File: config.mk
export PLATFORM = ihp-sg13g2
export DESIGN_NAME = m_switch_allocator
export DESIGN_NICKNAME = d
export VERILOG_FILES = /design/src/rtl/m_switch_allocator_pkg.sv /design/src/rtl/m_switch_allocator_arb.sv /design/src/rtl/m_switch_allocator.sv
export SDC_FILE = /design/constraint.sdc
export NUM_CORES = 1
export LEC_CHECK = 0
export BUFFER_PORTS_ARGS = -buffer_cell sg13g2_buf_2
export CAP_MARGIN = 20
export CORE_UTILIZATION = 50
export DETAILED_ROUTE_END_ITERATION = 12
export GPL_TIMING_DRIVEN = 0
export PLACE_DENSITY = 0.68
export REMOVE_ABC_BUFFERS = 1
export SYNTH_ARGS = -nofsm -noshare
export SYNTH_HDL_FRONTEND = slang
export SYNTH_SLANG_ARGS = --single-unit
File: constraint.sdc
create_clock -name clk -period 6.8 [get_ports clk]
set_clock_uncertainty 0.15 [all_clocks]
set_input_delay 0.34 -clock clk [delete_from_list [all_inputs] [get_ports clk]]
set_output_delay 0.34 -clock clk [all_outputs]
set_load 0.03 [all_outputs]
File: src/rtl/m_switch_allocator_pkg.sv
// Shared definitions for the 5-port wormhole switch allocator.
// Holds the router radix, port-ID constants, the per-output state encoding,
// and the small index helpers used by the allocator and its arbiters.
package m_switch_allocator_pkg;

  localparam int P_NUM_PORTS = 5;

  localparam logic [2:0] PORT_LOCAL = 3'd0;
  localparam logic [2:0] PORT_N     = 3'd1;
  localparam logic [2:0] PORT_E     = 3'd2;
  localparam logic [2:0] PORT_S     = 3'd3;
  localparam logic [2:0] PORT_W     = 3'd4;

  typedef enum logic {
    ST_IDLE   = 1'b0,
    ST_LOCKED = 1'b1
  } state_e;

  // One-hot select for port index idx (0..4).
  function automatic logic [4:0] onehot5(input logic [2:0] idx);
    onehot5 = 5'b00001 << idx;
  endfunction

  // Index of the set bit in a one-hot 5-bit vector (0 when empty).
  function automatic logic [2:0] enc5(input logic [4:0] oh);
    enc5 = PORT_LOCAL;
    for (int i = 0; i < P_NUM_PORTS; i++) begin
      if (oh[i]) enc5 = 3'(i);
    end
  endfunction

  // Increment a port index with wrap 4 -> 0.
  function automatic logic [2:0] inc_mod5(input logic [2:0] v);
    inc_mod5 = (v >= PORT_W) ? PORT_LOCAL : v + 3'd1;
  endfunction

endpackage

File: src/rtl/m_switch_allocator_arb.sv
// Combinational 5-input round-robin arbiter.
// Ports:
//   req_i  in  5  request vector
//   ptr_i  in  3  highest-priority input index (values above 4 act as 0)
//   gnt_o  out 5  one-hot grant: first requester at or after ptr_i, wrapping 4->0
//   any_o  out 1  at least one request was granted
module m_rr_arbiter (
  input  logic [4:0] req_i,
  input  logic [2:0] ptr_i,
  output logic [4:0] gnt_o,
  output logic       any_o
);
  import m_switch_allocator_pkg::*;

  logic [2:0] idx;
  logic       found;

  always_comb begin
    gnt_o = '0;
    found = 1'b0;
    idx   = (ptr_i > PORT_W) ? PORT_LOCAL : ptr_i;
    for (int off = 0; off < P_NUM_PORTS; off++) begin
      if (!found && req_i[idx]) begin
        gnt_o[idx] = 1'b1;
        found      = 1'b1;
      end
      idx = inc_mod5(idx);
    end
  end

  assign any_o = |gnt_o;

endmodule

File: src/rtl/m_switch_allocator.sv
// Wormhole switch allocator for the 5-port router, directly upstream of the
// crossbar. Each output picks one input by round-robin and holds it for the
// whole packet.
// Ports:
//   clk, rst_n          clock, asynchronous active-low reset
//   req_valid/head/tail per-input head-of-buffer flit flags (5 bits each)
//   req_dst             per-input routed output port, 3 bits per input
//   out_ready           per-output credit available
//   sel_0..sel_4        one-hot crossbar input select per output (0 = idle)
//   out_valid           per-output transfer this cycle
//   in_grant            per-input transfer this cycle (buffer pop)
//   proto_err           sticky protocol-error flag
module m_switch_allocator #(
  parameter int P_NUM_PORTS = 5,
  parameter int P_DST_WIDTH = 3
) (
  input  logic                             clk,
  input  logic                             rst_n,
  input  logic [P_NUM_PORTS-1:0]           req_valid,
  input  logic [P_NUM_PORTS-1:0]           req_head,
  input  logic [P_NUM_PORTS-1:0]           req_tail,
  input  logic [P_NUM_PORTS*P_DST_WIDTH-1:0] req_dst,
  input  logic [P_NUM_PORTS-1:0]           out_ready,
  output logic [P_NUM_PORTS-1:0]           sel_0,
  output logic [P_NUM_PORTS-1:0]           sel_1,
  output logic [P_NUM_PORTS-1:0]           sel_2,
  output logic [P_NUM_PORTS-1:0]           sel_3,
  output logic [P_NUM_PORTS-1:0]           sel_4,
  output logic [P_NUM_PORTS-1:0]           out_valid,
  output logic [P_NUM_PORTS-1:0]           in_grant,
  output logic                             proto_err
);
  import m_switch_allocator_pkg::*;

  localparam logic [P_DST_WIDTH-1:0] NUM_PORTS_D = P_DST_WIDTH'(P_NUM_PORTS);

  logic [P_DST_WIDTH-1:0] dst_w    [P_NUM_PORTS];
  logic [P_NUM_PORTS-1:0] sel_w    [P_NUM_PORTS];
  logic [2:0]             owner_w  [P_NUM_PORTS];
  logic [P_NUM_PORTS-1:0] locked_w;
  logic [P_NUM_PORTS-1:0] owns_w;
  logic [P_NUM_PORTS-1:0] err_w;
  logic                   proto_err_q;

  for (genvar i = 0; i < P_NUM_PORTS; i++) begin : g_dst
    assign dst_w[i] = req_dst[i*P_DST_WIDTH +: P_DST_WIDTH];
  end

  // An input that owns an output is mid-packet: its flits only go to that
  // output, so it must not compete for any other output.
  always_comb begin
    owns_w = '0;
    for (int k = 0; k < P_NUM_PORTS; k++) begin
      if (locked_w[k]) owns_w[owner_w[k]] = 1'b1;
    end
  end

  // Protocol errors: bad head destination, head from an owner (missing tail),
  // or a body/tail flit from an input that owns nothing.
  always_comb begin
    err_w = '0;
    for (int i = 0; i < P_NUM_PORTS; i++) begin
      if (req_valid[i]) begin
        if (req_head[i]) err_w[i] = owns_w[i] | (dst_w[i] >= NUM_PORTS_D);
        else             err_w[i] = ~owns_w[i];
      end
    end
  end

  for (genvar k = 0; k < P_NUM_PORTS; k++) begin : g_out
    state_e                 state_q, state_d;
    logic [2:0]             owner_q, owner_d;
    logic [2:0]             ptr_q, ptr_d;
    logic [P_NUM_PORTS-1:0] cand;
    logic [P_NUM_PORTS-1:0] gnt;
    logic                   any;
    logic [P_NUM_PORTS-1:0] sel;
    logic [2:0]             win;

    always_comb begin
      cand = '0;
      for (int i = 0; i < P_NUM_PORTS; i++) begin
        cand[i] = req_valid[i] & req_head[i] & ~owns_w[i] &
                  (dst_w[i] == P_DST_WIDTH'(k));
      end
    end

    m_rr_arbiter u_arb (
      .req_i (cand),
      .ptr_i (ptr_q),
      .gnt_o (gnt),
      .any_o (any)
    );

    assign win = enc5(gnt);

    always_comb begin
      sel     = '0;
      state_d = state_q;
      owner_d = owner_q;
      ptr_d   = ptr_q;
      if (state_q == ST_LOCKED) begin
        // Owner bubbles or missing credit simply hold the lock.
        if (req_valid[owner_q] && out_ready[k]) begin
          sel = onehot5(owner_q);
          if (req_tail[owner_q]) state_d = ST_IDLE;
        end
      end else if (any && out_ready[k]) begin
        sel   = gnt;
        ptr_d = inc_mod5(win);
        // Single-flit packets (head & tail) leave the output idle.
        if (!req_tail[win]) begin
          state_d = ST_LOCKED;
          owner_d = win;
        end
      end
    end

    always_ff @(posedge clk or negedge rst_n) begin
      if (!rst_n) begin
        state_q <= ST_IDLE;
        owner_q <= PORT_LOCAL;
        ptr_q   <= PORT_LOCAL;
      end else begin
        state_q <= state_d;
        owner_q <= owner_d;
        ptr_q   <= ptr_d;
      end
    end

    // Selects are forced idle while reset is held, independent of the clock.
    assign sel_w[k]    = rst_n ? sel : '0;
    assign locked_w[k] = (state_q == ST_LOCKED);
    assign owner_w[k]  = owner_q;
    assign out_valid[k] = |sel_w[k];
  end

  always_comb begin
    in_grant = '0;
    for (int k = 0; k < P_NUM_PORTS; k++) begin
      in_grant = in_grant | sel_w[k];
    end
  end

  always_ff @(posedge clk or negedge rst_n) begin
    if (!rst_n)      proto_err_q <= 1'b0;
    else if (|err_w) proto_err_q <= 1'b1;
  end

  assign proto_err = proto_err_q;
  assign sel_0 = sel_w[0];
  assign sel_1 = sel_w[1];
  assign sel_2 = sel_w[2];
  assign sel_3 = sel_w[3];
  assign sel_4 = sel_w[4];

endmodule

# [After elaboration in Yosys (flattened, before gate mapping)]
# Index checks and enable logic that the tools add are counted.
[word_totals] latch_bits=0 ramBits=0 elab_cells=650 n_memories=0 ff_bits=36 romBits=0
[op_classes] n_bitwise=83 div=0 reduce_logical=106 multipliers=0 shift=5 n_eq_ne=20 n_addsub=25 n_mux=295 n_lt_le_gt_ge=100
[ops] cell="2-to-1 mux 5 bit" n=50
[ops] cell="< comparator 3 x 4 -> 1 bit (second input constant)" n=35
[ops] cell="bitwise OR 5 bit" n=28
[ops] cell="2-to-1 mux 3 bit" n=45
[ops] cell="2-to-1 mux 1 bit" n=130
[ops] cell="binary-select mux 1 bit (select 3 bit)" n=40
[ops] cell="demux 1 bit (select 3 bit)" n=30
[ops] cell="greater-or-equal comparator 3 x 1 -> 1 bit (second input constant)" n=30
[ops] cell="greater-or-equal comparator 3 bit (second input constant)" n=30
[ops] cell="adder 3 x 1 -> 3 bit (second input constant)" n=25
[ops] cell="logical AND 1 bit" n=60
[ops] cell="OR reduction 5 bit" n=11
[ops] cell="AND 1 bit" n=35
[ops] cell="== test 3 x 2 -> 1 bit (second input constant)" n=10
[ops] cell="<< shifter 1 x 3 -> 5 bit (first input constant)" n=5
[ops] cell="logical NOT 1 bit" n=20
[ops] cell="== test 3 x 1 -> 1 bit (second input constant)" n=5
[ops] cell="== test 3 bit (second input constant)" n=5
[ops] cell="greater-than comparator 3 bit (second input constant)" n=5
[ops] cell="logical NOT 3 bit" n=5
[ops] cell="inverter 1 bit" n=15
[ops] cell="AND reduction 3 bit" n=5
[ops] cell="AND reduction 2 bit" n=5
[ops] cell="bitwise OR 1 bit" n=5

# [Longest topological paths before layout]
# Gate-level depths: netlist (run 1).
[depth] depth_word=40 depth_mapped=21 mapped_depth_nobuf=13

# [Modules after synthesis]
# From an unflattened synthesis (run 1), not the netlist that was laid out.
[hier_totals] hier_cells=1108 area_unflattened_um2=12875.2
[modules_own_cells] mod="m_switch_allocator" cells_per_inst=517 seq_area_each_um2=1763.6 area_per_inst_um2=6514.8 instances=1
[modules_own_cells] mod="m_rr_arbiter at g_out[1].u_arb ..." cells_per_inst=111 seq_area_each_um2=0.0 area_per_inst_um2=1222.7 instances=3
[modules_own_cells] mod="m_rr_arbiter at g_out[4].u_arb" cells_per_inst=135 seq_area_each_um2=0.0 area_per_inst_um2=1500.4 instances=1
[modules_own_cells] mod="m_rr_arbiter at g_out[0].u_arb" cells_per_inst=123 seq_area_each_um2=0.0 area_per_inst_um2=1192.0 instances=1

# [Least setup slack after synthesis (run 1)]
# No wires, ideal clock.
[synth_timing] path_type="input -> output" start="input req_valid[3]" end="output out_valid[2]" arrival_ns=2.395 setup_slack_ns=3.915 cell_stages=17 required_ns=6.310 cell_sequence="buf_1 -> inv_1 -> a221oi_1 -> and4_1 -> buf_8 -> buf_16 -> nand2_2 -> a221oi_1 -> buf_2 -> nand2_2 -> nor4_1 -> or4_1 -> buf_2 -> nand2_1 -> a21oi_1 -> or2_1 -> or4_1"
[synth_via] elab_chain_len=24
[synth_lines] element="start, declared" line_no="m_switch_allocator.sv:19" text="input logic [P_NUM_PORTS-1:0] req_valid,"
[synth_lines] element="AND 1 bit (3 in series)" line_no="m_switch_allocator.sv:83" text="cand[i] = req_valid[i] & req_head[i] & ~owns_w[i] &"
[synth_lines] element="binary-select mux 1 bit (select 3 bit)" line_no="m_switch_allocator_arb.sv:23" text="if (!found && req_i[idx]) begin"
[synth_lines] element="2-to-1 mux 1 bit (implied by the code)" line_no="m_switch_allocator_arb.sv:23"
[synth_lines] element="2-to-1 mux 1 bit" line_no="m_switch_allocator_arb.sv:23"
[synth_lines] element="logical NOT 1 bit" line_no="m_switch_allocator_arb.sv:23"
[synth_lines] element="logical AND 1 bit" line_no="m_switch_allocator_arb.sv:23"
[synth_lines] element="2-to-1 mux 1 bit" line_no="m_switch_allocator_arb.sv:23"
[synth_lines] element="logical NOT 1 bit" line_no="m_switch_allocator_arb.sv:23"
[synth_lines] element="[7 not listed]"
[synth_lines] element="2-to-1 mux 5 bit" line_no="m_switch_allocator_arb.sv:23"
[synth_lines] element="OR reduction 5 bit" line_no="m_switch_allocator_arb.sv:31" text="assign any_o = |gnt_o;"
[synth_lines] element="logical AND 1 bit" line_no="m_switch_allocator.sv:108" text="end else if (any && out_ready[k]) begin"
[synth_lines] element="2-to-1 mux 5 bit" line_no="m_switch_allocator.sv:108"
[synth_lines] element="2-to-1 mux 5 bit *" line_no="m_switch_allocator.sv:102" text="if (state_q == ST_LOCKED) begin"
[synth_lines] element="2-to-1 mux 5 bit *" line_no="m_switch_allocator.sv:132" text="assign sel_w[k] = rst_n ? sel : '0;"
[synth_lines] element="named net sel_2[1]" line_no="m_switch_allocator.sv:26" text="output logic [P_NUM_PORTS-1:0] sel_2,"
[synth_lines] element="OR reduction 5 bit *" line_no="m_switch_allocator.sv:135" text="assign out_valid[k] = |sel_w[k];"
[synth_lines] element="end, declared" line_no="m_switch_allocator.sv:29" text="output logic [P_NUM_PORTS-1:0] out_valid,"
# Mark *: on every way through the listed nets, which the timed path passes. The rest lies on a longest branch. The select of a mux whose other input is x is not followed.

# [Worst setup path after layout (run 1)]
[layout_timing] start="register g_out[4].state_q" end="output out_valid[2]"
[layout_via] elab_chain_len=25
[layout_lines] element="start, declared" line_no="m_switch_allocator.sv:71" text="state_e state_q, state_d;"
[layout_lines] element="start signal, assigned" line_no="m_switch_allocator.sv:125" text="state_q <= state_d;"
[layout_lines] element="2-to-1 mux 5 bit *" line_no="m_switch_allocator.sv:54" text="if (locked_w[k]) owns_w[owner_w[k]] = 1'b1;"
[layout_lines] element="inverter 1 bit" line_no="m_switch_allocator.sv:83"
[layout_lines] element="AND 1 bit (2 in series)" line_no="m_switch_allocator.sv:83"
[layout_lines] element="binary-select mux 1 bit (select 3 bit)" line_no="m_switch_allocator_arb.sv:23"
[layout_lines] element="2-to-1 mux 1 bit (implied by the code)" line_no="m_switch_allocator_arb.sv:23"
[layout_lines] element="2-to-1 mux 1 bit" line_no="m_switch_allocator_arb.sv:23"
[layout_lines] element="logical NOT 1 bit" line_no="m_switch_allocator_arb.sv:23"
[layout_lines] element="logical AND 1 bit" line_no="m_switch_allocator_arb.sv:23"
[layout_lines] element="[8 not listed]"
[layout_lines] element="logical AND 1 bit" line_no="m_switch_allocator_arb.sv:23"
[layout_lines] element="2-to-1 mux 5 bit *" line_no="m_switch_allocator_arb.sv:23"
[layout_lines] element="OR reduction 5 bit" line_no="m_switch_allocator_arb.sv:31"
[layout_lines] element="logical AND 1 bit" line_no="m_switch_allocator.sv:108"
[layout_lines] element="2-to-1 mux 5 bit *" line_no="m_switch_allocator.sv:108"
[layout_lines] element="2-to-1 mux 5 bit *" line_no="m_switch_allocator.sv:102"
[layout_lines] element="2-to-1 mux 5 bit *" line_no="m_switch_allocator.sv:132"
[layout_lines] element="OR reduction 5 bit *" line_no="m_switch_allocator.sv:135"
# Mark *: on every way between the ends. The rest lies on a longest branch, timed or not. The select of a mux whose other input is x is not followed.

==> summary.txt, run 1 <==
STA
  – Worst-margin pin slew: 662 ps
  – Fin. max-slew vios: 0
  – RSZ-0062 raised after global routing: no
  – Fmax: 0.260 GHz
  – Fin. Hold Viols: 0
  – Hold WS: 191 ps
  – Setup Total Neg Slack: 0 ps
  – Fin crit period: 3850 ps
  – Tcrit/Tclk final: 56.6%
  – Pins over their fanout limit: 0
  – Final setup viols: 0
  – Relative slew margins: 73.6%

Finish
  – Layout Area Growth over Synthesis: 0.310%
  – Layout Nets: 1142
  – Antenna diode count: 0
  – Share of layout cells above drive strength 1: 10.1%
  – Most common cell after layout, fill and taps aside: nand2_1
  – Register area: 1760 um2
  – Area taken by multi-input logic gates: 9000 um2
  – Final instance area: 12300 um2
  – Layout Utilization: 50.8%
  – Fill count: 1550
  – Commonest non-fill, non-tap cells in the layout: nand2_1, o21ai_1, nor2_1

Pwr
  – Pwr dens: 162 nW/um2
  – Maximum VDD drop: 3060 uV
  – Clock power frac: 8.4%
  – Reg power frac: 24.8%
  – Switching Fraction: 49.0%
  – Internal power: 0.00102 W
  – NetSw: 0.000980 W
  – Pleak: 781 nW
  – Logic pwr share: 66.8%

Die
  – I/O pins: 73
  – Core Box Area: 24300 um2
  – TAP cells: 0
  – Chip width: 192 um
  – Rows: 41
  – Starting Density: 50.7%
  – Die span in y: 192 um
  – Die ar.: 36800 um2

Critical path
  – Max Fanout on Critical Path: 8
  – CP Capture Type: output port
  – CP max-delay cell: a22oi_1
  – Worst setup SP type: flip-flop
  – Crit path buf inv count: 2
  – Worst endpoint required time: 6310 ps
  – Crit Path Class: flip-flop to output port
  – Crit path DAT: 3360 ps
  – Critical Path Max Stage Delay: 400 ps
  – Critical path's top delay family: simple AND/OR/NAND/NOR gates
  – CP cell instances: nor2b_1 -> a22oi_1 -> and4_1 -> buf_1 -> a22oi_1 -> and3_1 -> nand4_1 -> a221oi_1 -> or4_1 -> nand2_1 -> a21oi_1 -> or2_1 -> or4_1 -> buf_2

Min path
  – Worst Hold Class: flip-flop to flip-flop

Synth
  – Cells after Synth: 1083
  – Library cells used by synthesis: 39
  – Yosys reg bits: 36
  – Top post-synthesis cells by area: dfrbpq_1, nand2_1, o21ai_1
  – Yosys warning count: 1
  – Mapped cell area: 12300 um2
  – Primary FF master, synth: dfrbpq_1
  – Syn avg cell area: 11.3 um2
  – Synth top area share: 14.4%
  – Area leader, netlist: dfrbpq_1
  – Sequential area share after synthesis: 14.4%

Global route
  – Initial antenna violation count: 0
  – First-pass GRT wire length: 52100 um
  – Global-route usage over all layers: 12.0%
  – Vias in the first global route: 7853
  – Grt ovf: 0
  – Pin count of the biggest net entering global routing: 9

Place
  – GPL Wtd Cong: 0.527
  – Cell Area, Placed: 12100 um2
  – Port Buf Inserts: 72
  – Detailed Place HPWL: 27200 um

Detailed routing
  – DR WL Metal4: 2700 um
  – Metal3 WL post-DR: 16100 um
  – Post-Route WL: 33500 um
  – DRT Metal2 WL: 14600 um
  – Routed via count: 8184
  – DR pass1 iterations: 5
  – Wirelength per Cell: 30.2 um
  – DRC: 0
  – Vias per inst: 7.39
  – Initial DRC count: 747
  – Detail Route Antenna Nets: 0

Clock network
  – Worst skew pair latency: 180 ps
  – CTS HTree Levels: 3
  – Cts bufs inserted: 9
  – CTS resizes: 0
  – CTS Hold Buffers Added: 0
  – Bufs on Longest Clock Path: 2
  – TritonCTS clock tree: built
  – Clock-pin slew on the worst setup and hold paths: 30 ps
  – Setup Fix Bufs, Post-CTS: 0
  – # clock sinks: 36
  – Root Driver: buf_8

Flow run
  – Max Cap Viol: 0

Run status
  – Status: finished, final reports clean
## tightest hold or removal path: stages, from the launching register on
cell	delay (ps)
dfrbpq_1	200
o21ai_1	50
nand2b_1	50
## cells by family (layout without fill, tap and decap cells)
group / count (synthesis) / in the layout / synth area share [%]
AO/OA/AOI/OAI: 258 / 258 / 22.0
XOR/XNOR: 6 / 6 / 0.709
buffers and inverters: 168 / 192 / 12.4
flip-flops: 36 / 36 / 14.4
multiplexers: 38 / 38 / 7.07
AND/OR/NAND/NOR: 577 / 577 / 43.5
## synth_stat cells (all sizes together) (9+ instances only)
cell type / number
a21oi: 50
mux4: 9
nor4: 22
nor3: 30
nand3: 58
mux2: 29
a21o: 23
and4: 25
and3: 16
inv: 60
nor2: 90
nor2b: 36
o21ai: 103
and2: 55
nand4: 35
a221oi: 30
nand2b: 25
a22oi: 52
nand3b: 11
nand2: 136
dfrbpq: 36
buf: 108
or2: 26
## area by class of cell
cell class,instances,area share [%]
timing repair buffer,119,8.07
inverter,60,2.68
clock buffer,9,1.72
clock inverter,4,0.177
sequential,36,14.3
multi-input combinational,879,73.0
## sequential cells by signal, summed over array words and instances (netlist names)
| name | cells |
|---|---|
| g_out.state_q | 5 |
| proto_err | 1 |
| g_out.owner_q | 15 |
| g_out.ptr_q | 15 |
## layer usage
metal   vias to the layer above  part of all wire [%]  global-route usage, %
Metal5                        -                  0.26                      0
Metal4                       16                   8.1                  0.800
Metal3                      450                    48                   20.6
Metal2                     3800                    44                   27.4
Metal1                     3918                     -                      -
## power groups by stage
stage	clock network, W	logic, W	registers [W]
6_report	0.000168	0.00134	0.000496
5_1_grt	0.000177	0.00145	0.000506
4_1_cts	0.000167	0.00130	0.000493
3_5_place_dp	0	0.00129	0.000495
3_3_place_gp	0	0.00120	0.000549
2_1_floorplan	0	0.000935	0.000506
## worst paths after layout
path                                   from                   to  slack (ps)  cells after the start
hold reg to reg            g_out[4].state_q     g_out[4].state_q         190                      2
setup reg to reg           g_out[4].state_q  g_out[2].owner_q[1]        3270                     13
max in group asynchronous             rst_n    g_out[0].ptr_q[2]        5560                      4
hold / removal             g_out[4].state_q     g_out[4].state_q         190                      2
setup / recovery           g_out[4].state_q         out_valid[2]        2950                     14
min in group asynchronous             rst_n            proto_err         420                      2
## stage by stage
step / instances / setup slack (ps) / power [W]
3_3_place_gp: 1047 / 3300 / 0.00175
2_1_floorplan: 975 / 3910 / 0.00144
3_5_place_dp: 1094 / 3280 / 0.00179
4_1_cts: 1107 / 3050 / 0.00196
6_report: 1107 / 2950 / 0.00200
5_1_grt: 1107 / 2700 / 0.00213
(Power assumes the default switching activity.)
==> run 2: changes to the inputs <==
--- a/config.mk
+++ b/config.mk
@@ -5,12 +5,13 @@
 export SDC_FILE = /design/constraint.sdc
 export NUM_CORES = 1
 export LEC_CHECK = 0
+export ABC_AREA = 1
 export BUFFER_PORTS_ARGS = -buffer_cell sg13g2_buf_2
 export CAP_MARGIN = 20
 export CORE_UTILIZATION = 50
 export DETAILED_ROUTE_END_ITERATION = 12
 export GPL_TIMING_DRIVEN = 0
-export PLACE_DENSITY = 0.68
+export PLACE_DENSITY = 0.71
 export REMOVE_ABC_BUFFERS = 1
 export SYNTH_ARGS = -nofsm -noshare
 export SYNTH_HDL_FRONTEND = slang
==> constraint.sdc (replaced) <==
create_clock -name clk -period 3.3 [get_ports clk]
set_clock_uncertainty 0.15 [all_clocks]
set_input_delay 0.165 -clock clk [delete_from_list [all_inputs] [get_ports clk]]
set_output_delay 0.165 -clock clk [all_outputs]
set_load 0.03 [all_outputs]
==> summary.txt, run 2 <==
Clock network
  – Clock-pin slew on the worst setup and hold paths: 30 ps
  – Cts bufs inserted: 9
  – Bufs on Longest Clock Path: 2
  – TritonCTS clock tree: built
  – Worst skew pair latency: 180 ps
  – Root Driver: buf_8
  – CTS HTree Levels: 3
  – CTS Hold Buffers Added: 0
  – # clock sinks: 36

Finish
  – Final instance area: 12800 um2
  – Antenna diode count: 0
  – Layout Nets: 1367
  – Share of layout cells above drive strength 1: 18.8%
  – Most common cell after layout, fill and taps aside: nand2_1
  – Layout Utilization: 55.2%
  – Commonest non-fill, non-tap cells in the layout: nand2_1, nor2_1, inv_1
  – Fill count: 1497
  – Largest regs: g_out.owner_q x15, g_out.ptr_q x15, g_out.state_q x5
  – Layout Area Growth over Synthesis: 8.40%

Min path
  – Worst Hold Class: flip-flop to flip-flop

Global route
  – Global routing usage on Metal2: 29.2%
  – Pin count of the biggest net entering global routing: 9
  – First-pass GRT wire length: 47100 um
  – Global route hottest layer: Metal2
  – Vias in the first global route: 7487
  – Global-route usage over all layers: 11.2%
  – Grt ovf: 0
  – GR Util Metal3: 16.8%
  – Initial antenna violation count: 0
  – Metal4 usage: 0.201%

Critical path
  – Crit path DAT: 2780 ps
  – Worst endpoint required time: 2980 ps
  – Critical Path Sink: out_valid[3]
  – CP Capture Type: output port
  – Max Fanout on Critical Path: 8
  – RR Startpoint: g_out[1].owner_q[0]
  – Crit Path Class: flip-flop to output port
  – Worst setup SP type: flip-flop
  – RR Endpoint: g_out[3].owner_q[0]
  – Worst reg2reg path depth: 27
  – Critical path origin: g_out[1].owner_q[0]
  – Reg-to-reg slack, setup: 490 ps

Synth
  – Synth top area share: 15.9%
  – Mapped cell area: 11800 um2
  – Syn avg cell area: 9.61 um2
  – Area leader, netlist: nand2_1
  – Sequential area share after synthesis: 15.0%
  – Library cells used by synthesis: 31
  – Top-count cell post-synth: nand2_1
  – Top post-synthesis cells by area: nand2_1, dfrbpq_1, nor2_1
  – Yosys warning count: 1
  – Cells after Synth: 1228
  – Commonest cells in the netlist: nand2_1, nor2_1, inv_1, nand3_1, a21oi_1
  – Yosys reg bits: 36
  – Primary FF master, synth: dfrbpq_1

Detailed routing
  – Initial DRC count: 659
  – DR pass1 iterations: 5
  – Wirelength per Cell: 22.8 um
  – Vias per inst: 6.12
  – DRC: 0
  – Routed via count: 8150
  – Detail Route Antenna Nets: 0
  – Post-Route WL: 30400 um

Die
  – I/O pins: 73
  – Core Box Area: 23200 um2
  – Die span in y: 189 um
  – Rows: 40
  – Starting Density: 50.9%
  – Die ar.: 35600 um2
  – TAP cells: 0
  – Chip width: 189 um

Run status
  – Status: finished, final reports clean

Pwr
  – Pwr dens: 416 nW/um2
  – Power Total: 0.00532 W
  – Pleak: 681 nW
  – Maximum VDD drop: 7340 uV

Place
  – Cell Area, Placed: 12200 um2
  – Port Buf Inserts: 72
  – GPL Wtd Cong: 0.543
  – Detailed Place HPWL: 24700 um

STA
  – RSZ-0062 raised after global routing: yes
  – Pins over their fanout limit: 0
  – Fin. Hold Viols: 0
  – Fmax: 0.323 GHz
  – Setup Total Neg Slack: 0 ps
  – Fin crit period: 3090 ps
  – Hold WS: 149 ps
  – Relative slew margins: 84.1%
  – Worst-margin pin slew: 398 ps
  – Tcrit/Tclk final: 93.7%
  – Fin. max-slew vios: 0
  – Final setup viols: 0

Flow run
  – Max Cap Viol: 0
-- run 2: what timing repair did --
item / CTS / global route
gates resized for setup: 0 / 12
endpoints found under the setup margin: 0 / 20
setup buffers: 0 / 35
-- run 2: power breakdown --
group | internal [W] | switching (W) | total (W)
Combinational | 0.00132 | 0.00270 | 0.00402
Sequential | 0.000847 | 0.000116 | 0.000963
Clock | 0.000204 | 0.000134 | 0.000338
-- run 2: routing by layer --
layer   share of wire (%)  vias up  wire length [um]
Metal5             0.0033        -                 1
Metal4                6.1        2              1870
Metal3                 42      302             12800
Metal2                 52     3673             15700
Metal1                  -     4173                 -
-- run 2: cell type report --
| cell class | count | area, um2 | area share, % |
|---|---|---|---|
| clock buffer | 9 | 212 | 1.66 |
| sequential | 36 | 1760 | 13.8 |
| multi-input combinational | 991 | 8720 | 68.2 |
| timing repair buffer | 124 | 1110 | 8.67 |
| clock inverter | 4 | 21.8 | 0.170 |
| inverter | 168 | 958 | 7.49 |
-- run 2: worst min-delay path by stage --
stage | startpoint | to | slack (ps) | cells past startpoint
after detailed placement | g_out[2].owner_q[0] | g_out[2].owner_q[0] | 140 | 2
after floorplan | rst_n | g_out[0].owner_q[0] | 110 | 0
after CTS | req_valid[0] | proto_err | 140 | 4
after global placement | g_out[4].owner_q[1] | g_out[4].owner_q[1] | 140 | 2
final | g_out[2].owner_q[0] | g_out[2].owner_q[0] | 150 | 2
after global routing | req_valid[0] | proto_err | 160 | 4
-- run 2: logic make-up after synthesis --
group	count (synthesis)	share of synthesized area [%]
simple gates	833	60.9
buf+inv	201	11.5
compound gates	157	12.5
flops	36	15.0
mux	1	0.154
-- run 2: metrics by stage --
| stage | cells | setup WS [ps] |
|---|---|---|
| after floorplan | 1195 | 669 |
| after global placement | 1267 | 305 |
| after detailed placement | 1284 | 220 |
| after CTS | 1297 | 10.6 |
| after global routing | 1332 | -28.1 |
| final | 1332 | 207 |
-- run 2: critical path, cell delays in order, from the launching register on --
cell	delay [ps]
dfrbpq_1	210
buf_2	140
nand2_1	50
nor2_1	50
nor2_1	100
nand2_2	100
nor2_2	80
nand3_1	120
nor2b_2	180
nand2_2	130
nor2_2	70
nor2_1	50
nand2_2	50
a21oi_2	90
nand2_2	50
nor2_1	70
buf_1	150
nand3_1	60
nand3_1	180
nand2_1	150
a21oi_2	130
nor4_1	170
nand2b_1	80
buf_2	120
